This run uses the ASAP7 PDK with modified .lib files. The gates' delay, capacitance and power values were changed, so the results differ from those of the original ASAP7. The other PDK files (.lef, .gds, wire RC) are unchanged.

===== config.mk =====
export PLATFORM = asap7
export DESIGN_NAME = codificador_prioridad_sync
export DESIGN_NICKNAME = d
export VERILOG_FILES = /design/src/rtl/codificador_prioridad_sync_pkg.sv /design/src/rtl/codificador_prioridad_sync_sincronizador.sv /design/src/rtl/codificador_prioridad_sync.sv
export SDC_FILE = /design/constraint.sdc
export NUM_CORES = 1
export LEC_CHECK = 0
export BUFFER_PORTS_ARGS = -buffer_cell BUFx4_ASAP7_75t_R
export CAP_MARGIN = 10
export CORE_MARGIN = 2
export CORE_UTILIZATION = 35
export CORNER = TC
export DETAILED_ROUTE_END_ITERATION = 8
export PLACE_DENSITY_LB_ADDON = 0.05
export SLEW_MARGIN = 20
export SYNTH_ARGS = -nofsm -noshare
export SYNTH_HDL_FRONTEND = slang
export SYNTH_SLANG_ARGS = --single-unit
export TC_NLDM_LIB_FILES = /design/modified/asap7sc7p5t_AO_RVT_TT_nldm_211120.lib /design/modified/asap7sc7p5t_INVBUF_RVT_TT_nldm_220122.lib /design/modified/asap7sc7p5t_OA_RVT_TT_nldm_211120.lib /design/modified/asap7sc7p5t_SIMPLE_RVT_TT_nldm_211120.lib /design/modified/asap7sc7p5t_SEQ_RVT_TT_nldm_220123.lib

===== constraint.sdc =====
# times in ps, capacitances in fF
create_clock -name clk -period 280 [get_ports clk]
set_input_delay 42 -clock clk [delete_from_list [all_inputs] [get_ports clk]]
set_output_delay 42 -clock clk [all_outputs]
set_load 5 [all_outputs]

===== src/rtl/codificador_prioridad_sync_pkg.sv =====
// Shared types and helpers for the registered priority encoder.
// Encoding helpers work on a 32-bit zero-extended vector so any N_IN up to 32 can reuse them.
package codificador_pkg;

  typedef enum logic [1:0] {
    IDLE         = 2'd0,
    DEBOUNCE     = 2'd1,
    SEND         = 2'd2,
    WAIT_RELEASE = 2'd3
  } state_t;

  localparam int N_IN_DEF   = 4;
  localparam int ENC_MAX_IN = 32;
  localparam int ENC_MAX_W  = 5;

  // Highest set bit wins because later iterations overwrite earlier ones.
  function automatic logic [ENC_MAX_W-1:0] prio_enc(input logic [ENC_MAX_IN-1:0] v);
    logic [ENC_MAX_W-1:0] idx;
    idx = '0;
    for (int i = 0; i < ENC_MAX_IN; i++) begin
      if (v[i]) begin
        idx = ENC_MAX_W'(i);
      end else begin
        idx = idx;
      end
    end
    return idx;
  endfunction

  function automatic logic multi_hot(input logic [ENC_MAX_IN-1:0] v);
    return ((v & (v - 32'd1)) != 32'd0);
  endfunction

endpackage


===== src/rtl/codificador_prioridad_sync_sincronizador.sv =====
// Two-flop synchronizer bank for asynchronous request lines.
module sincronizador #(
  parameter int WIDTH = 1
) (
  input  logic             clk,
  input  logic             rst_n,
  input  logic [WIDTH-1:0] d,
  output logic [WIDTH-1:0] q
);

  logic [WIDTH-1:0] meta_r;
  logic [WIDTH-1:0] sync_r;

  // Metastability filter: two back-to-back flops per bit.
  always_ff @(posedge clk or negedge rst_n) begin
    if (!rst_n) begin
      meta_r <= '0;
      sync_r <= '0;
    end else begin
      meta_r <= d;
      sync_r <= meta_r;
    end
  end

  assign q = sync_r;

endmodule


===== src/rtl/codificador_prioridad_sync.sv =====
// Synchronizing, debouncing priority encoder with valid/ready delivery, one code per press.
// Optional macro MULTI_HOT_DETECT_EN adds multi_o flagging more than one active request.
module codificador_prioridad_sync
  import codificador_pkg::*;
#(
  parameter int N_IN            = N_IN_DEF,
  parameter int DEBOUNCE_CYCLES = 4
) (
  input  logic                     clk,
  input  logic                     rst_n,
  input  logic [N_IN-1:0]          d_in,
  input  logic                     ready_i,
  output logic [$clog2(N_IN)-1:0]  code_o,
  output logic                     valid_o,
`ifdef MULTI_HOT_DETECT_EN
  output logic                     multi_o,
`endif
  output logic                     busy_o
);

  localparam int W  = $clog2(N_IN);
  localparam int CW = $clog2(DEBOUNCE_CYCLES + 1);
  localparam logic [CW-1:0] CNT_LAST = CW'(DEBOUNCE_CYCLES - 1);
  localparam logic [CW-1:0] CNT_ONE  = CW'(1);

  logic [N_IN-1:0]       sync_s;
  logic [ENC_MAX_IN-1:0] ext_s;
  logic [W-1:0]          enc_s;
  logic                  any_s;

  state_t        state_r, state_nxt;
  logic [W-1:0]  cand_r, cand_nxt;
  logic [CW-1:0] cnt_r, cnt_nxt;
  logic [W-1:0]  code_r, code_nxt;
  logic          valid_r, valid_nxt;
  logic          busy_r, busy_nxt;
`ifdef MULTI_HOT_DETECT_EN
  logic          multi_r, multi_nxt;
`endif

  sincronizador #(.WIDTH(N_IN)) u_sync (
    .clk   (clk),
    .rst_n (rst_n),
    .d     (d_in),
    .q     (sync_s)
  );

  // Zero-extend synced requests and derive the priority index and activity flag.
  always_comb begin
    ext_s            = '0;
    ext_s[N_IN-1:0]  = sync_s;
    enc_s            = W'(prio_enc(ext_s));
    any_s            = |sync_s;
  end

  // Next-state and output decode for the press/send/release cycle.
  always_comb begin
    state_nxt = state_r;
    cand_nxt  = cand_r;
    cnt_nxt   = cnt_r;
    code_nxt  = code_r;
    valid_nxt = valid_r;
`ifdef MULTI_HOT_DETECT_EN
    multi_nxt = multi_r;
`endif
    case (state_r)
      IDLE: begin
        if (any_s) begin
          cand_nxt  = enc_s;
          cnt_nxt   = '0;
          state_nxt = DEBOUNCE;
        end else begin
          state_nxt = IDLE;
        end
      end
      DEBOUNCE: begin
        if (!any_s || (enc_s != cand_r)) begin
          state_nxt = IDLE;
        end else if (cnt_r == CNT_LAST) begin
          code_nxt  = cand_r;
          valid_nxt = 1'b1;
`ifdef MULTI_HOT_DETECT_EN
          multi_nxt = multi_hot(ext_s);
`endif
          state_nxt = SEND;
        end else begin
          cnt_nxt = cnt_r + CNT_ONE;
        end
      end
      SEND: begin
        // Inputs are deliberately ignored until the consumer takes the code.
        if (valid_r && ready_i) begin
          valid_nxt = 1'b0;
          cnt_nxt   = '0;
`ifdef MULTI_HOT_DETECT_EN
          multi_nxt = 1'b0;
`endif
          state_nxt = WAIT_RELEASE;
        end else begin
          state_nxt = SEND;
        end
      end
      WAIT_RELEASE: begin
        if (any_s) begin
          cnt_nxt = '0;
        end else if (cnt_r == CNT_LAST) begin
          cnt_nxt   = '0;
          state_nxt = IDLE;
        end else begin
          cnt_nxt = cnt_r + CNT_ONE;
        end
      end
      default: begin
        state_nxt = IDLE;
        cnt_nxt   = '0;
        valid_nxt = 1'b0;
      end
    endcase
    busy_nxt = (state_nxt != IDLE);
  end

  // State and registered outputs; reset clears everything immediately.
  always_ff @(posedge clk or negedge rst_n) begin
    if (!rst_n) begin
      state_r <= IDLE;
      cand_r  <= '0;
      cnt_r   <= '0;
      code_r  <= '0;
      valid_r <= 1'b0;
      busy_r  <= 1'b0;
`ifdef MULTI_HOT_DETECT_EN
      multi_r <= 1'b0;
`endif
    end else begin
      state_r <= state_nxt;
      cand_r  <= cand_nxt;
      cnt_r   <= cnt_nxt;
      code_r  <= code_nxt;
      valid_r <= valid_nxt;
      busy_r  <= busy_nxt;
`ifdef MULTI_HOT_DETECT_EN
      multi_r <= multi_nxt;
`endif
    end
  end

  assign code_o  = code_r;
  assign valid_o = valid_r;
  assign busy_o  = busy_r;
`ifdef MULTI_HOT_DETECT_EN
  assign multi_o = multi_r;
`endif

endmodule


===== asap7_excerpts/config.mk =====
# Some lines of asap7/config.mk
# A value set with ?= is a default, which the design's own settings replace.
export DONT_USE_CELLS          = *x1p*_ASAP7* *xp*_ASAP7*
export DONT_USE_CELLS          += SDF* ICG*
export IO_PLACER_H             ?= M4
export IO_PLACER_V             ?= M5
export MIN_ROUTING_LAYER       ?= M2
export MIN_CLK_ROUTING_LAYER   ?= M4
export MAX_ROUTING_LAYER       ?= M7

===== asap7_excerpts/tech.lef =====
# Some lines of asap7/lef/asap7_tech_1x_201209.lef
LAYER M2
  TYPE ROUTING ;
  DIRECTION HORIZONTAL ;
  WIDTH 0.018 ;
  PITCH 0.045 0.036 ;
END M2
LAYER M3
  TYPE ROUTING ;
  DIRECTION VERTICAL ;
  PITCH 0.036 ;
  WIDTH 0.018 ;
END M3
LAYER M4
  TYPE ROUTING ;
  DIRECTION HORIZONTAL ;
  PITCH 0.048 ;
  WIDTH 0.024 ;
END M4
LAYER M5
  TYPE ROUTING ;
  DIRECTION VERTICAL ;
  PITCH 0.048 ;
  WIDTH 0.024 ;
END M5
LAYER M6
  TYPE ROUTING ;
  DIRECTION HORIZONTAL ;
  PITCH 0.064 ;
  WIDTH 0.032 ;
END M6
LAYER M7
  TYPE ROUTING ;
  DIRECTION VERTICAL ;
  PITCH 0.064 ;
  WIDTH 0.032 ;
  TYPE ROUTING ;
  DIRECTION VERTICAL ;
END M7
# Some lines of asap7/lef/asap7sc7p5t_28_R_1x_220121a.lef
SITE asap7sc7p5t
  CLASS CORE ;
  SIZE 0.054 BY 0.270 ;
END asap7sc7p5t

===== asap7_excerpts/setRC.tcl =====
# Some lines of asap7/setRC.tcl
# kohm/um and fF/um, for estimates until the routed wires are extracted.
set_layer_rc -layer M2 -resistance 4.62311E-02 -capacitance 1.84542E-01
set_layer_rc -layer M3 -resistance 3.63251E-02 -capacitance 1.53955E-01
set_layer_rc -layer M4 -resistance 2.03083E-02 -capacitance 1.89434E-01
set_layer_rc -layer M5 -resistance 1.93005E-02 -capacitance 1.71593E-01
set_layer_rc -layer M6 -resistance 1.18619E-02 -capacitance 1.76146E-01
set_layer_rc -layer M7 -resistance 1.25311E-02 -capacitance 1.47030E-01
set_wire_rc -signal -resistance 3.23151E-02 -capacitance 1.73323E-01
set_wire_rc -clock -resistance 5.13971E-02 -capacitance 1.44549E-01

===== asap7_excerpts/modified/cells.lib =====
/* modified .lib: these are not the original PDK's values */
/* An excerpt, not the whole library; the values are the modified ones that the flow read. It holds,
   for a selection of cell families, the type with the most instances after synthesis of the first
   run. It also covers part of the worst setup path after layout of the first run. Delay tables are
   given for some arcs of that path, cut to the rows and columns near its slews and loads. The other
   tables are samples, cut to their first index points. All files have the units and conditions of
   the first. Other cells, attributes and tables are omitted. */
/* /design/modified/asap7sc7p5t_AO_RVT_TT_nldm_211120.lib (modified) */
library (asap7sc7p5t_AO_RVT_TT_nldm_211120) {
  delay_model : table_lookup;
  capacitive_load_unit (1,ff);
  leakage_power_unit : "1pW";
  time_unit : "1ps";
  voltage_unit : "1V";
  nom_voltage : 0.7;
  lu_table_template (delay_template_7x7_x1) {
    variable_1 : input_net_transition;
    variable_2 : total_output_net_capacitance;
  }
  cell (AO21x1_ASAP7_75t_R) {
    area : 0.08748;
    leakage_power () {
      value : 158.946;
    }
    pin (Y) {
      direction : output;
      function : "(A1 * A2) + (B)";
      max_capacitance : 46.08;
    }
    pin (A1) {
      direction : input;
      capacitance : 0.722832;
      rise_capacitance : 0.722832;
      fall_capacitance : 0.711723;
    }
    pin (A2) {
      direction : input;
      capacitance : 0.741026;
      rise_capacitance : 0.741026;
      fall_capacitance : 0.740493;
    }
    pin (B) {
      direction : input;
      capacitance : 0.741958;
      rise_capacitance : 0.733863;
      fall_capacitance : 0.741958;
    }
  }
  cell (AO21x2_ASAP7_75t_R) {
    area : 0.10206;
    pin (Y) {
      direction : output;
      function : "(A1 * A2) + (B)";
      max_capacitance : 92.16;
      timing () {
        related_pin : "A2";
        timing_sense : positive_unate;
        timing_type : combinational;
        cell_rise (delay_template_7x7_x1) {
          index_1 ("20, 40");
          index_2 ("2.88, 5.76");
          values ( \
            "21.7279, 26.5439", \
            "25.7939, 30.6438" \
          );
        }
      }
    }
    pin (A1) {
      direction : input;
      capacitance : 0.723241;
      rise_capacitance : 0.723241;
      fall_capacitance : 0.713396;
    }
    pin (A2) {
      direction : input;
      capacitance : 0.74334;
      rise_capacitance : 0.74334;
      fall_capacitance : 0.742817;
    }
    pin (B) {
      direction : input;
      capacitance : 0.74418;
      rise_capacitance : 0.734768;
      fall_capacitance : 0.74418;
    }
  }
}
/* /design/modified/asap7sc7p5t_INVBUF_RVT_TT_nldm_220122.lib (modified) */
library (asap7sc7p5t_INVBUF_RVT_TT_nldm_211120) {
  lu_table_template (delay_template_7x7_x1) {
    variable_1 : input_net_transition;
    variable_2 : total_output_net_capacitance;
  }
  power_lut_template (power_template_7x7_x1) {
    variable_1 : input_transition_time;
    variable_2 : total_output_net_capacitance;
  }
  cell (BUFx8_ASAP7_75t_R) {
    area : 0.17496;
    leakage_power () {
      value : 372.441;
    }
    pin (Y) {
      direction : output;
      function : "A";
      max_capacitance : 368.64;
      timing () {
        related_pin : "A";
        timing_sense : positive_unate;
        timing_type : combinational;
        cell_rise (delay_template_7x7_x1) {
          index_1 ("5, 10");
          index_2 ("5.76, 11.52");
          values ( \
            "17.9614, 20.994", \
            "19.2882, 22.3168" \
          );
        }
      }
    }
    pin (A) {
      direction : input;
      capacitance : 1.11618;
      rise_capacitance : 1.11618;
      fall_capacitance : 1.11477;
    }
  }
  cell (INVx1_ASAP7_75t_R) {
    area : 0.04374;
    leakage_power () {
      value : 65.9949;
    }
    pin (Y) {
      direction : output;
      function : "!A";
      max_capacitance : 46.08;
      timing () {
        related_pin : "A";
        timing_sense : negative_unate;
        timing_type : combinational;
        cell_rise (delay_template_7x7_x1) {
          index_1 ("5, 10, 20");
          index_2 ("0.72, 1.44");
          values ( \
            "6.69994, 9.54601", \
            "8.43838, 11.2674", \
            "11.2454, 14.8105" \
          );
        }
      }
      internal_power () {
        related_pin : "A";
        rise_power (power_template_7x7_x1) {
          index_1 ("5, 10");
          index_2 ("0.72, 1.44, 2.88");
          values ( \
            "0.091182, 0.0935678, 0.0951795", \
            "0.0871777, 0.0894285, 0.0901177" \
          );
        }
      }
    }
    pin (A) {
      direction : input;
      capacitance : 0.737714;
      rise_capacitance : 0.737714;
      fall_capacitance : 0.73738;
    }
  }
}
/* /design/modified/asap7sc7p5t_OA_RVT_TT_nldm_211120.lib (modified) */
library (asap7sc7p5t_OA_RVT_TT_nldm_211120) {
  lu_table_template (delay_template_7x7_x1) {
    variable_1 : input_net_transition;
    variable_2 : total_output_net_capacitance;
  }
  power_lut_template (power_template_7x7_x1) {
    variable_1 : input_transition_time;
    variable_2 : total_output_net_capacitance;
  }
  cell (OA21x2_ASAP7_75t_R) {
    area : 0.10206;
    leakage_power () {
      value : 243.616;
    }
    pin (Y) {
      direction : output;
      function : "(A1 * B) + (A2 * B)";
      max_capacitance : 92.16;
      timing () {
        related_pin : "A1";
        timing_sense : positive_unate;
        timing_type : combinational;
        cell_rise (delay_template_7x7_x1) {
          index_1 ("5, 10");
          index_2 ("1.44, 2.88");
          values ( \
            "14.5141, 17.0518", \
            "15.5606, 18.0966" \
          );
        }
      }
      internal_power () {
        related_pin : "B";
        when : "(!A1 * A2)";
        rise_power (power_template_7x7_x1) {
          index_1 ("5, 10");
          index_2 ("1.44, 2.88");
          values ( \
            "0.120142, 0.125948", \
            "0.117581, 0.123212" \
          );
        }
      }
    }
    pin (A1) {
      direction : input;
      capacitance : 0.698902;
      rise_capacitance : 0.689403;
      fall_capacitance : 0.698902;
    }
    pin (A2) {
      direction : input;
      capacitance : 0.736963;
      rise_capacitance : 0.735744;
      fall_capacitance : 0.736963;
    }
    pin (B) {
      direction : input;
      capacitance : 0.721544;
      rise_capacitance : 0.721544;
      fall_capacitance : 0.71204;
    }
  }
}
/* /design/modified/asap7sc7p5t_SIMPLE_RVT_TT_nldm_211120.lib (modified) */
library (asap7sc7p5t_SIMPLE_RVT_TT_nldm_211120) {
  lu_table_template (delay_template_7x7_x1) {
    variable_1 : input_net_transition;
    variable_2 : total_output_net_capacitance;
  }
  cell (AND3x4_ASAP7_75t_R) {
    area : 0.20412;
    pin (Y) {
      direction : output;
      function : "(A * B * C)";
      max_capacitance : 184.32;
      timing () {
        related_pin : "B";
        timing_sense : positive_unate;
        timing_type : combinational;
        cell_rise (delay_template_7x7_x1) {
          index_1 ("10, 20, 40");
          index_2 ("2.88, 5.76, 11.52");
          values ( \
            "26.2708, 30.1616, 36.6167", \
            "28.5886, 32.4646, 38.9211", \
            "32.6502, 36.5407, 43.0894" \
          );
        }
      }
    }
    pin (A) {
      direction : input;
      capacitance : 0.945165;
      rise_capacitance : 0.94382;
      fall_capacitance : 0.945165;
    }
    pin (B) {
      direction : input;
      capacitance : 0.905201;
      rise_capacitance : 0.905201;
      fall_capacitance : 0.870553;
    }
    pin (C) {
      direction : input;
      capacitance : 0.935551;
      rise_capacitance : 0.935551;
      fall_capacitance : 0.899898;
    }
  }
  cell (AND4x2_ASAP7_75t_R) {
    area : 0.11664;
    leakage_power () {
      value : 171.083;
    }
    pin (Y) {
      direction : output;
      function : "(A * B * C * D)";
      max_capacitance : 92.16;
    }
    pin (A) {
      direction : input;
      capacitance : 0.564397;
      rise_capacitance : 0.563477;
      fall_capacitance : 0.564397;
    }
    pin (B) {
      direction : input;
      capacitance : 0.523597;
      rise_capacitance : 0.523597;
      fall_capacitance : 0.513211;
    }
    pin (C) {
      direction : input;
      capacitance : 0.521249;
      rise_capacitance : 0.521249;
      fall_capacitance : 0.509612;
    }
    pin (D) {
      direction : input;
      capacitance : 0.537525;
      rise_capacitance : 0.537525;
      fall_capacitance : 0.525472;
    }
  }
  cell (NAND2x1_ASAP7_75t_R) {
    area : 0.08748;
    leakage_power () {
      value : 71.1637;
    }
    pin (Y) {
      direction : output;
      function : "(!A) + (!B)";
      max_capacitance : 46.08;
      timing () {
        related_pin : "B";
        timing_sense : negative_unate;
        timing_type : combinational;
        cell_fall (delay_template_7x7_x1) {
          index_1 ("40, 80");
          index_2 ("1.44, 2.88, 5.76");
          values ( \
            "11.6604, 15.9853, 22.6007", \
            "14.7577, 20.7141, 29.7053" \
          );
        }
      }
    }
    pin (A) {
      direction : input;
      capacitance : 1.02979;
      rise_capacitance : 1.02979;
      fall_capacitance : 0.99213;
    }
    pin (B) {
      direction : input;
      capacitance : 1.02994;
      rise_capacitance : 1.0284;
      fall_capacitance : 1.02994;
    }
  }
  cell (NAND3x1_ASAP7_75t_R) {
    area : 0.16038;
    pin (Y) {
      direction : output;
      function : "(!A) + (!B) + (!C)";
      max_capacitance : 46.08;
      timing () {
        related_pin : "B";
        timing_sense : negative_unate;
        timing_type : combinational;
        cell_rise (delay_template_7x7_x1) {
          index_1 ("20, 40");
          index_2 ("2.88, 5.76");
          values ( \
            "18.254, 26.2181", \
            "23.4045, 31.4114" \
          );
        }
      }
    }
    pin (A) {
      direction : input;
      capacitance : 1.34532;
      rise_capacitance : 1.34419;
      fall_capacitance : 1.34532;
    }
    pin (B) {
      direction : input;
      capacitance : 1.31074;
      rise_capacitance : 1.31074;
      fall_capacitance : 1.25546;
    }
    pin (C) {
      direction : input;
      capacitance : 1.25632;
      rise_capacitance : 1.25632;
      fall_capacitance : 1.19581;
    }
  }
  cell (NOR2x1_ASAP7_75t_R) {
    area : 0.08748;
    leakage_power () {
      value : 88.6278;
    }
    pin (Y) {
      direction : output;
      function : "(!A * !B)";
      max_capacitance : 46.08;
      timing () {
        related_pin : "A";
        timing_sense : negative_unate;
        timing_type : combinational;
        cell_rise (delay_template_7x7_x1) {
          index_1 ("5, 10");
          index_2 ("0.72, 1.44");
          values ( \
            "9.78094, 12.7377", \
            "11.3655, 14.3456" \
          );
        }
      }
    }
    pin (A) {
      direction : input;
      capacitance : 0.951292;
      rise_capacitance : 0.915556;
      fall_capacitance : 0.951292;
    }
    pin (B) {
      direction : input;
      capacitance : 0.966321;
      rise_capacitance : 0.966321;
      fall_capacitance : 0.963974;
    }
  }
  cell (OR2x6_ASAP7_75t_R) {
    area : 0.17496;
    pin (Y) {
      direction : output;
      function : "(A) + (B)";
      max_capacitance : 184.32;
      timing () {
        related_pin : "A";
        timing_sense : positive_unate;
        timing_type : combinational;
        cell_rise (delay_template_7x7_x1) {
          index_1 ("10, 20");
          index_2 ("2.88, 5.76");
          values ( \
            "25.6599, 28.9592", \
            "30.0002, 33.27" \
          );
        }
      }
    }
    pin (A) {
      direction : input;
      capacitance : 1.35229;
      rise_capacitance : 1.35229;
      fall_capacitance : 1.35147;
    }
    pin (B) {
      direction : input;
      capacitance : 1.33388;
      rise_capacitance : 1.30445;
      fall_capacitance : 1.33388;
    }
  }
  cell (OR3x1_ASAP7_75t_R) {
    area : 0.08748;
    leakage_power () {
      value : 92.8593;
    }
    pin (Y) {
      direction : output;
      function : "(A) + (B) + (C)";
      max_capacitance : 46.08;
    }
    pin (A) {
      direction : input;
      capacitance : 0.786707;
      rise_capacitance : 0.786707;
      fall_capacitance : 0.783918;
    }
    pin (B) {
      direction : input;
      capacitance : 0.735572;
      rise_capacitance : 0.720518;
      fall_capacitance : 0.735572;
    }
    pin (C) {
      direction : input;
      capacitance : 0.735953;
      rise_capacitance : 0.719494;
      fall_capacitance : 0.735953;
    }
  }
  cell (OR5x1_ASAP7_75t_R) {
    area : 0.11664;
    pin (Y) {
      direction : output;
      function : "(A) + (B) + (C) + (D) + (E)";
      max_capacitance : 46.08;
      timing () {
        related_pin : "E";
        timing_sense : positive_unate;
        timing_type : combinational;
        cell_fall (delay_template_7x7_x1) {
          index_1 ("5, 10, 20, 40");
          index_2 ("0.72, 1.44");
          values ( \
            "55.8767, 61.4825", \
            "57.232, 62.7927", \
            "59.5502, 65.1173", \
            "63.5238, 69.1078" \
          );
        }
      }
    }
    pin (A) {
      direction : input;
      capacitance : 0.687159;
      rise_capacitance : 0.687159;
      fall_capacitance : 0.685345;
    }
    pin (B) {
      direction : input;
      capacitance : 0.624657;
      rise_capacitance : 0.609347;
      fall_capacitance : 0.624657;
    }
    pin (C) {
      direction : input;
      capacitance : 0.622448;
      rise_capacitance : 0.606699;
      fall_capacitance : 0.622448;
    }
    pin (D) {
      direction : input;
      capacitance : 0.623286;
      rise_capacitance : 0.607865;
      fall_capacitance : 0.623286;
    }
    pin (E) {
      direction : input;
      capacitance : 0.672906;
      rise_capacitance : 0.656367;
      fall_capacitance : 0.672906;
    }
  }
  cell (TIEHIx1_ASAP7_75t_R) {
    area : 0.04374;
    leakage_power () {
      value : 0.815455;
    }
    pin (H) {
      direction : output;
      function : "1";
    }
  }
}
/* /design/modified/asap7sc7p5t_SEQ_RVT_TT_nldm_220123.lib (modified) */
library (asap7sc7p5t_SEQ_RVT_TT_nldm_220123) {
  lu_table_template (delay_template_7x7) {
    variable_1 : input_net_transition;
    variable_2 : total_output_net_capacitance;
  }
  power_lut_template (passive_power_template_7x1) {
    variable_1 : input_transition_time;
  }
  cell (DFFASRHQNx1_ASAP7_75t_R) {
    area : 0.37908;
    leakage_power () {
      value : 219.302;
    }
    pin (QN) {
      direction : output;
      function : "IQN";
      max_capacitance : 46.08;
      timing () {
        related_pin : "CLK";
        timing_sense : non_unate;
        timing_type : rising_edge;
        cell_rise (delay_template_7x7) {
          index_1 ("20, 40, 80");
          index_2 ("1.44, 2.88, 5.76, 11.52");
          values ( \
            "53.5644, 60.9817, 73.2514, 94.3915", \
            "58.4044, 65.8312, 78.1043, 99.2235", \
            "65.2796, 72.7063, 84.9794, 106.114" \
          );
        }
      }
    }
    pin (CLK) {
      direction : input;
      capacitance : 0.657317;
      rise_capacitance : 0.657317;
      fall_capacitance : 0.654756;
      internal_power () {
        when : "(!D * !RESETN * !SETN * !QN)";
        rise_power (passive_power_template_7x1) {
          index_1 ("5, 10, 20");
          values ( \
            "0.213611, 0.211286, 0.207382" \
          );
        }
      }
    }
    pin (D) {
      direction : input;
      capacitance : 0.797584;
      rise_capacitance : 0.797584;
      fall_capacitance : 0.793432;
    }
    pin (RESETN) {
      direction : input;
      capacitance : 1.0505;
      rise_capacitance : 1.0505;
      fall_capacitance : 1.047;
    }
    pin (SETN) {
      direction : input;
      capacitance : 1.53282;
      rise_capacitance : 1.52968;
      fall_capacitance : 1.53282;
    }
    ff (IQN,IQNN) {
      clear : "!SETN";
      clocked_on : "CLK";
      next_state : "!D";
      preset : "!RESETN";
    }
  }
}

# results with the modified .lib
# [The excerpt's cells in the synthesized netlist of the first run]
[synth_cells_by_type] lib_cell="DFFASRHQNx1" n=19 area_um2=7.203
[synth_cells_by_type] lib_cell="INVx1" n=17 area_um2=0.744
[synth_cells_by_type] lib_cell="NAND2x1" n=8 area_um2=0.700
[synth_cells_by_type] lib_cell="OA21x2" n=7 area_um2=0.714
[synth_cells_by_type] lib_cell="OR3x1" n=5 area_um2=0.437
[synth_cells_by_type] lib_cell="AND4x2" n=3 area_um2=0.350
[synth_cells_by_type] lib_cell="AO21x1" n=3 area_um2=0.262
[synth_cells_by_type] lib_cell="NOR2x1" n=3 area_um2=0.262
[synth_cells_by_type] lib_cell="NAND3x1" n=2 area_um2=0.321
[synth_cells_by_type] lib_cell="OR5x1" n=2 area_um2=0.233
[synth_cells_by_type] lib_cell="AND3x4" n=1 area_um2=0.204
[synth_cells_by_type] lib_cell="BUFx8" n=1 area_um2=0.175
[synth_cells_by_type] lib_cell="OR2x6" n=1 area_um2=0.175
[synth_cells_by_type] lib_cell="AO21x2" n=1 area_um2=0.102
[synth_cells_by_type] lib_cell="TIEHIx1" n=1 area_um2=0.044
[synth_cells_by_type] lib_cell="types not in the excerpt (10)" n=13 area_um2=1.356
[synth_cells_by_type] lib_cell="all cells" n=87 area_um2=13.282

# [Worst setup path after layout of the first run, arc by arc]
# With extracted wires. A load is pins plus wire; the timer also models wire resistance, so a delay can differ from the table's value at that load.
[layout_launch] path_type="register to register" launch_clock_arrival_ps=40.6
[layout_arcs] lib_cell="DFFASRHQNx1" pins="CLK to QN" edges="rise to rise" wire_delay_in_ps=0.0 input_transition_ps=34.7 output_load_fF=5.03 cell_delay_ps=73.5
[layout_arcs] lib_cell="NAND2x1" pins="B to Y" edges="rise to fall" wire_delay_in_ps=0.6 input_transition_ps=51.8 output_load_fF=1.55 cell_delay_ps=12.9
[layout_arcs] lib_cell="OR5x1" pins="E to Y" edges="fall to fall" wire_delay_in_ps=0.1 input_transition_ps=15.4 output_load_fF=1.31 cell_delay_ps=63.0
[layout_arcs] lib_cell="NAND3x1" pins="B to Y" edges="fall to rise" wire_delay_in_ps=0.1 input_transition_ps=25.3 output_load_fF=4.32 cell_delay_ps=23.3
[layout_arcs] lib_cell="AO21x2" pins="A2 to Y" edges="rise to rise" wire_delay_in_ps=0.5 input_transition_ps=35.3 output_load_fF=3.40 cell_delay_ps=25.5
[layout_arcs] lib_cell="AND3x4" pins="B to Y" edges="rise to rise" wire_delay_in_ps=0.4 input_transition_ps=16.1 output_load_fF=2.29 cell_delay_ps=26.8
[layout_arcs] lib_cell="OR2x6" pins="A to Y" edges="rise to rise" wire_delay_in_ps=0.2 input_transition_ps=12.0 output_load_fF=0.88 cell_delay_ps=24.2
[layout_path_end] t_arrival_ps=291.9 required_time_ps=307.8 slack_ps=15.8

# results with the modified .lib
==> results of run 1 <==
-- Yosys cell counts, drive strengths merged --
| cell | instances | area, µm² |
|---|---|---|
| OA211 | 1 | 0.117 |
| NAND3 | 2 | 0.321 |
| NOR2 | 3 | 0.262 |
| OR3 | 5 | 0.437 |
| INV | 18 | 0.802 |
| OA21 | 7 | 0.714 |
| AND4 | 3 | 0.350 |
| OR2 | 3 | 0.379 |
| OAI21 | 1 | 0.117 |
| AO21 | 4 | 0.365 |
| AOI22 | 1 | 0.146 |
| TIEHI | 1 | 0.0437 |
| OR5 | 2 | 0.233 |
| DFFASRHQN | 19 | 7.20 |
| AOI21 | 2 | 0.233 |
| AND3 | 3 | 0.379 |
| NAND2 | 8 | 0.700 |
| AO32 | 2 | 0.233 |
| BUF | 2 | 0.248 |
-- registers in the layout, summed over array words and instances, names as in the netlist --
name,flops
u_sync.q,4
cand_r,2
busy_o,1
valid_o,1
code_o,2
state_r,2
cnt_r,3
u_sync.meta_r,4
-- power groups by stage --
stage / clock network (mW) / logic [mW] / registers [mW]
6_report: 0.0431 / 0.148 / 0.102
5_1_grt: 0.0467 / 0.155 / 0.104
4_1_cts: 0.0438 / 0.149 / 0.102
3_5_place_dp: 0 / 0.148 / 0.104
3_3_place_gp: 0 / 0.149 / 0.104
2_1_floorplan: 0 / 0.126 / 0.102
-- routing by layer --
layer / vias to the layer above / track usage, %
M1: 338 / -
M2: 463 / 5.64
M3: 27 / 4.88
M4: 8 / 2.00
M5: 0 / 1.11
M6: 0 / 0
M7: - / 0
-- area by class of cell --
cell class,count,area (µm²)
well taps,44,1.28
clock buffers,3,0.219
repair buffers,16,1.47
inverters,18,0.802
tie cells,19,0.831
flip-flops and latches,19,7.20
multi-input cells,47,4.99
clock inverters,1,0.0729
fillers,188,19.4
-- kinds of logic after synthesis --
kind of cell	Yosys count	share of synthesized area, %
AOI/OAI and AO/OA	18	14.5
and+or+nand+nor	29	23.1
other	1	0.329
buffers and inverters	20	7.90
DFF	19	54.2
-- worst reg2reg max path: stages, from the launching register on --
cell         delay, ps
DFFASRHQNx1         73
NAND2x1             13
OR5x1               63
NAND3x1             23
AO21x2              26
AND3x4              27
OR2x6               24
-- what timing repair did --
item | 4_1_cts | 5_1_grt
setup buffers | 0 | 0
endpoints found under the setup margin | 0 | 0
endpoints found under the hold margin | 0 | 5
hold buffers | 0 | 5
-- final timing paths --
check	slack, ps	end
worst max-delay path	16	busy_o
max in group asynchronous	246	cand_r[0]
worst min-delay path	12	cnt_r[0]
min in group clk	14	u_sync.meta_r[2]
worst max register to register	16	busy_o
worst min register to register	41	u_sync.q[3]
==> results.yml, run 1 <==
status:
  status: "finished clean"
route:
  dr_wl_m4_um: 22
  routed-wl-m3_um: 96
  drt_iter0_markers: 25
  wl_per_cell_um: 1.27
  ant_nets: 0
  drc: 0
  first_pass_iters: 2
  m2_length_um: 84
  drt-total-wl_um: 212
  via_per_inst: 5.01
  highest-signal-layer: "M5"
  vias: 836
placed_design:
  placed_cells: 158
  port_buffers: 10
  place_ws_ps: 21.5
  gp_congestion: 0.505
  dp_hpwl_um: 165
  place_area_um2: 16.2
logic_synthesis:
  yosys_warnings: 1
  ys_types: 25
  syn_area_um2: 13.3
  synth-seq-cells: 19
  ys_seq_area_share_pct: 54.2
  syn_avg_cell_area_um2: 0.153
  synth_cells: 87
floorplan:
  die_h_um: 10.2
  row_count: 22
  die_w_um: 10.2
  die-area_um2: 103
  ioPinCount: 11
  core_um2: 36.2
  initial_core_util_pct: 36.6
critical_path:
  endpoint_kind: "register"
  slowest_delay_ps: 73
  reg2reg_depth: 6
  cp.depth: 6
  critPathTopFamily: "simple AND/OR/NAND/NOR gates"
  worst-path-buf-inv: 0
  r2r_start: "cand_r[0]"
  path_class: "reg -> reg"
  cpMaxStageDelayCell: "DFFASRHQNx1"
  cp_cell_sequence: "NAND2x1, OR5x1, NAND3x1, AO21x2, AND3x4, OR2x6"
  required_ps: 308
  cp-startpoint: "cand_r[0]"
  path_max_fanout: 5
  worstPathArrival_ps: 292
  worstSetupStartpointType: "register"
sta:
  setup_slack_ps: 15.8
  finalHoldViolations: 0
  min_period_ps: 264
  timing.setup.tns_ps: 0
  timing.final.crit_share_pct: 94.4
  slew_headroom_pct: 83.1
  tightest_slew_ps: 54.1
  fin_skew_ps: 4.42
  hold_slack_ps: 12.1
  setup-violations-final: 0
  fmax_ghz: 3.79
  grt_setup_unrepaired: "no"
  drv_slew: 0
finish:
  post-route-util_pct: 46.5
  final_area_um2: 16.9
  layout.cells.non_filler: 167
  layout_common_cells: "DFFASRHQNx1, TIEHIx1, INVx1, BUFx4"
  nets: 131
  diodes: 0
  areaGrowthSynthToFinish_pct: 27.0
  drive_gt1_share_pct: 30.1
flow_run:
  drv_cap: 0
global_routing:
  grt_max_degree: 20
  track_usage_pct: 2.75
  grt_pass1_wl_um: 351
  grt-ovfl-total: 0
  grt_pass1_vias: 786
power:
  powerDensity_nw_per_um2: 17400
  peakVddDrop_uv: 3300
  intPower_uw: 144
  combPwrFrac_pct: 50.5
  p_seq_share_pct: 34.8
  total_power_uw: 293
  power_frac_clock_pct: 14.7
  power_switching_uw: 149
  p_leak_nw: 9.66
  swShare_pct: 50.8
clock_network:
  tritoncts: "built"
  cts.clk_slew.worst_paths_ps: 36
  ctsResizeCount: 0
  cts.sinks: 19
  clk_latency_ps: 41
  htree_levels: 1
  cts.path.max_buffers: 2
  clockRootBuffer: "BUFx2"
  numCtsBuffers: 3
min_path:
  hold_path_class: "in -> async"
Note: power is estimated with default switching activity, not from simulation.
==> inputs of run 2 (changes only) <==
- BUFFER_PORTS_ARGS: -buffer_cell BUFx4_ASAP7_75t_R -> -buffer_cell BUFx2_ASAP7_75t_R
- CORE_UTILIZATION: 35 -> 57
- SKIP_CTS_REPAIR_TIMING: not set -> 1
# results with the modified .lib
==> run 2 against run 1 <==
  * First-iteration DRC count decreased by 64%
  * Flip-flop and latch count did not move
  * Power down 0.86%
  * Combinational power about the same
  * Routed wire length grew 3.3%
  * Cell area fell by 3.9%
  * Global-route usage rose by 0.79 points
  * Clock skew down 0.46 ps
  * Sequential share of layout area rose by 1.7 points
  * Largest power group unchanged
  * Highest routed layer unchanged
==> results.yml, run 2 (synthesized netlist as in run 1, its figures left out) <==
status:
  status: "finished clean"
sta:
  fmax_ghz: 3.75
  fin_skew_ps: 3.96
  timing.setup.tns_ps: 0
  finalHoldViolations: 0
  slew_headroom_pct: 71.2
  timing.final.crit_share_pct: 95.1
  setup-violations-final: 0
  min_period_ps: 266
  drv_slew: 0
  grt_setup_unrepaired: "no"
  tightest_slew_ps: 92.2
route:
  via_per_inst: 5.50
  first_pass_iters: 4
  drt-total-wl_um: 219
  drt_iter0_markers: 9
  wl_per_cell_um: 1.40
  drc: 0
  ant_nets: 0
  vias: 858
floorplan:
  initial_core_util_pct: 60.9
  die_w_um: 8.83
  die-area_um2: 77.9
  die_h_um: 8.83
  core_um2: 21.8
  row_count: 17
  ioPinCount: 11
critical_path:
  setup.reg_to_reg.worst_slack_ps: 14
  worstSetupStartpointType: "register"
  endpoint_kind: "register"
  worstPathArrival_ps: 293
  slowest_delay_ps: 74
  path_max_fanout: 5
  r2r_start: "cand_r[0]"
  cp_cell_sequence: "NAND2x1, OR5x1, NAND3x1, AO21x2, AND3x4, OR2x6"
  cpMaxStageDelayCell: "DFFASRHQNx1"
  path_class: "reg -> reg"
  reg2reg_depth: 6
  critPathTopFamily: "simple AND/OR/NAND/NOR gates"
  required_ps: 307
  worst-path-buf-inv: 0
  timing.rr.end: "busy_o"
global_routing:
  track_usage_pct: 3.54
  grt_pass1_wl_um: 346
  grt_pass1_vias: 794
  grt-ovfl-total: 0
  grt_max_degree: 20
finish:
  drive_gt1_share_pct: 29.5
  diodes: 0
  layout.cells.non_filler: 156
  layout_common_cells: "DFFASRHQNx1, TIEHIx1, INVx1, BUFx2, NAND2x1"
  nets: 130
  num-fill-cells: 102
  areaGrowthSynthToFinish_pct: 22.1
clock_network:
  tritoncts: "built"
  htree_levels: 1
  cts.sinks: 19
  clk_latency_ps: 41
  cts.clk_slew.worst_paths_ps: 34
  cts.path.max_buffers: 2
  numCtsBuffers: 3
  clockRootBuffer: "BUFx2"
flow_run:
  drv_cap: 0
placed_design:
  dp_hpwl_um: 173
  placed_cells: 148
  gp_congestion: 0.503
  port_buffers: 10
min_path:
  hold_path_class: "in -> async"
power:
  total_power_uw: 290
  powerDensity_nw_per_um2: 17900
  peakVddDrop_uv: 6660
  p_leak_nw: 9.18
==> run 2: changes by cell type in the layout (fill, tap and decap cells not counted) <==
| cell | previous run | this run |
|---|---|---|
| BUFx2 | 8 | 17 |
| BUFx4 | 10 | 0 |
==> run 2: cell type report <==
type                       count  area (µm²)  area share (%)
timing repair buffer          15        1.11            6.83
multi-input combinational     47        4.99            30.8
tap                           34       0.991            6.12
inverter                      18       0.802            4.95
clock inverter                 1      0.0729           0.450
sequential                    19        7.20            44.4
tie                           19       0.831            5.13
clock buffer                   3       0.219            1.35
==> run 2: through the flow <==
step | setup slack (ps) | util [%] | cell area, µm² | hold WS, ps
floorplan | 31.1 | - | 14.1 | 23.6
global placement | 24.7 | 71.7 | 15.6 | 42.6
detailed placement | 21.1 | 71.7 | 15.6 | 43.3
CTS | 14.0 | 73.0 | 15.9 | -5.48
global route | 9.85 | 74.3 | 16.2 | 6.68
finish | 13.6 | 74.3 | 16.2 | 5.44
==> run 2: how the worst max path moves through the flow <==
stage,endpoint,slack (ps),from,depth (start not counted)
after floorplan,busy_o,31,u_sync.q[3],6
after global placement,busy_o,25,cand_r[0],6
after detailed placement,busy_o,21,u_sync.q[3],6
after CTS,busy_o,14,u_sync.q[3],6
after global routing,busy_o,10,cand_r[0],6
final,busy_o,14,cand_r[0],6
==> run 2: routing by layer <==
layer  global-route usage [%]  wire (µm)  part of all wire (%)  up-vias
M1                          -          -                     -      336
M2                       6.56         76                    35      460
M3                       7.16        110                    50       49
M4                       1.84         21                   9.6       13
M5                       1.75         11                   5.0        0
M6                          0          0                     0        0
M7                          0          0                     0        -
==> run 2: power by group <==
part           internal, mW  switching (mW)
combinational        0.0526          0.0930
clock               0.00908          0.0335
sequential           0.0784          0.0235
==> inputs of run 3 (changes only) <==
--- a/config.mk
+++ b/config.mk
@@ -9,4 +9,6 @@
 export CAP_MARGIN = 10
+export CELL_PAD_IN_SITES_DETAIL_PLACEMENT = 1
+export CELL_PAD_IN_SITES_GLOBAL_PLACEMENT = 1
 export CORE_MARGIN = 2
-export CORE_UTILIZATION = 57
+export CORE_UTILIZATION = 46
 export CORNER = TC
==> constraint.sdc (replaced) <==
# times in ps, capacitances in fF
create_clock -name clk -period 280 [get_ports clk]
set_input_delay 14 -clock clk [delete_from_list [all_inputs] [get_ports clk]]
set_output_delay 14 -clock clk [all_outputs]
set_load 5 [all_outputs]
# results with the modified .lib
==> run 3 against run 2 <==
  * Global-route usage shrank 0.19 points
  * Non-clock buffer count grew 10
  * Flip-flop and latch count is the same
  * Routed wire length grew 25%
  * Combinational power is essentially flat
  * Sequential share of layout area shrank 2.2 points
  * Maximum frequency shrank 1.1%
  * Cell area grew 5.2%
  * Clock-buffer cell count is the same
  * Clock power grew 2%
==> results.yml, run 3 (synthesized netlist as in run 1, its figures left out) <==
status:
  status: "finished clean"
floorplan:
  die_w_um: 9.37
  core_um2: 27.1
  die_h_um: 9.37
  initial_core_util_pct: 48.9
  die-area_um2: 87.9
  ioPinCount: 11
  row_count: 19
finish:
  multi_input_area_um2: 4.99
  mostFrequentLayoutCell: "BUFx2"
  drive_gt1_share_pct: 34.8
  diodes: 0
  layout_common_cells: "BUFx2, DFFASRHQNx1, TIEHIx1, INVx1, NAND2x1"
  areaGrowthSynthToFinish_pct: 28.4
  nets: 140
  final_area_um2: 17.1
  register_area_um2: 7.20
  num-fill-cells: 219
global_routing:
  grt-ovfl-total: 0
  grt_pass1_wl_um: 384
  grt_pass1_vias: 862
  grt_max_degree: 20
  track_usage_pct: 3.36
clock_network:
  cts.path.max_buffers: 2
  tritoncts: "built"
  clk_latency_ps: 41
  cts.sinks: 19
  cts.clk_slew.worst_paths_ps: 35
  numCtsBuffers: 3
  clockRootBuffer: "BUFx2"
  htree_levels: 1
sta:
  drv_slew: 0
  fin_skew_ps: 4.71
  timing.setup.tns_ps: 0
  fmax_ghz: 3.71
  grt_setup_unrepaired: "no"
  timing.final.crit_share_pct: 96.2
  tightest_slew_ps: 89.7
  setup-violations-final: 0
  min_period_ps: 269
  finalHoldViolations: 0
  slew_headroom_pct: 72.0
placed_design:
  place_area_um2: 15.7
  dp_hpwl_um: 185
  gp_congestion: 0.499
  port_buffers: 10
critical_path:
  required_ps: 308
  setup.reg_to_reg.worst_slack_ps: 11
  r2r_start: "cand_r[0]"
  path_class: "reg -> reg"
  timing.rr.end: "busy_o"
  path_max_fanout: 5
  worstSetupStartpointType: "register"
  worstPathArrival_ps: 297
  reg2reg_depth: 6
  endpoint_kind: "register"
power:
  peakVddDrop_uv: 5470
  powerDensity_nw_per_um2: 17300
  p_leak_nw: 9.71
route:
  drt-total-wl_um: 273
  first_pass_iters: 4
  wl_per_cell_um: 1.61
  vias: 883
  ant_nets: 0
  drc: 0
  drt_iter0_markers: 15
  via_per_inst: 5.19
min_path:
  hold_path_class: "in -> async"
flow_run:
  drv_cap: 0
## run 3: cell count changes in the layout (fill, tap and decap cells not counted), sizes merged
| cell | delta |
|---|---|
| BUF | +10 |
## run 3: critical path, stage by stage (launching register included)
cell	delay, ps
DFFASRHQNx1	75
NAND2x1	14
OR5x1	66
NAND3x1	25
AO21x2	25
AND3x4	27
OR2x6	24
## run 3: cell type report
cell class                      instances  share of cell area, %
Tie cell                               19                   4.87
Sequential cell                        19                   42.2
Multi-Input combinational cell         47                   29.2
Clock buffer                            3                   1.28
Tap cell                               38                   6.50
Inverter                               18                   4.70
Timing Repair Buffer                   25                   10.8
Clock inverter                          1                  0.427
## run 3: how the worst max path moves through the flow
stage | startpoint | end | slack, ps
2_1_floorplan | u_sync.q[3] | busy_o | 31
4_1_cts | cand_r[0] | busy_o | 12
3_3_place_gp | cand_r[0] | busy_o | 24
3_5_place_dp | cand_r[0] | busy_o | 17
5_1_grt | cand_r[0] | busy_o | 4
6_report | cand_r[0] | busy_o | 11
## run 3: metrics by stage
stage / setup slack, ps / hold WS [ps] / total power [mW] / std cells / util [%]
after global placement: 23.8 / 17.8 / 0.248 / 152 / 58.0
after global routing: 4.30 / 3.04 / 0.306 / 170 / 62.8
after floorplan: 31.1 / -4.41 / 0.228 / 105 / -
after detailed placement: 17.5 / 18.0 / 0.249 / 152 / 58.0
after CTS: 12.0 / -33.2 / 0.292 / 156 / 59.1
final: 10.7 / 3.02 / 0.295 / 170 / 62.8
## run 3: report_power, final
part,internal (mW),switching [mW]
clock network,0.00910,0.0345
logic,0.0539,0.0941
registers,0.0784,0.0248
## run 3: routing by layer
metal / vias to the layer above / track usage (%) / wire (µm)
M2: 466 / 6.68 / 86
M1: 356 / - / -
M3: 51 / 6.51 / 145
M6: 0 / 0 / 0
M5: 0 / 1.26 / 10
M4: 10 / 1.99 / 31
M7: - / 0 / 0
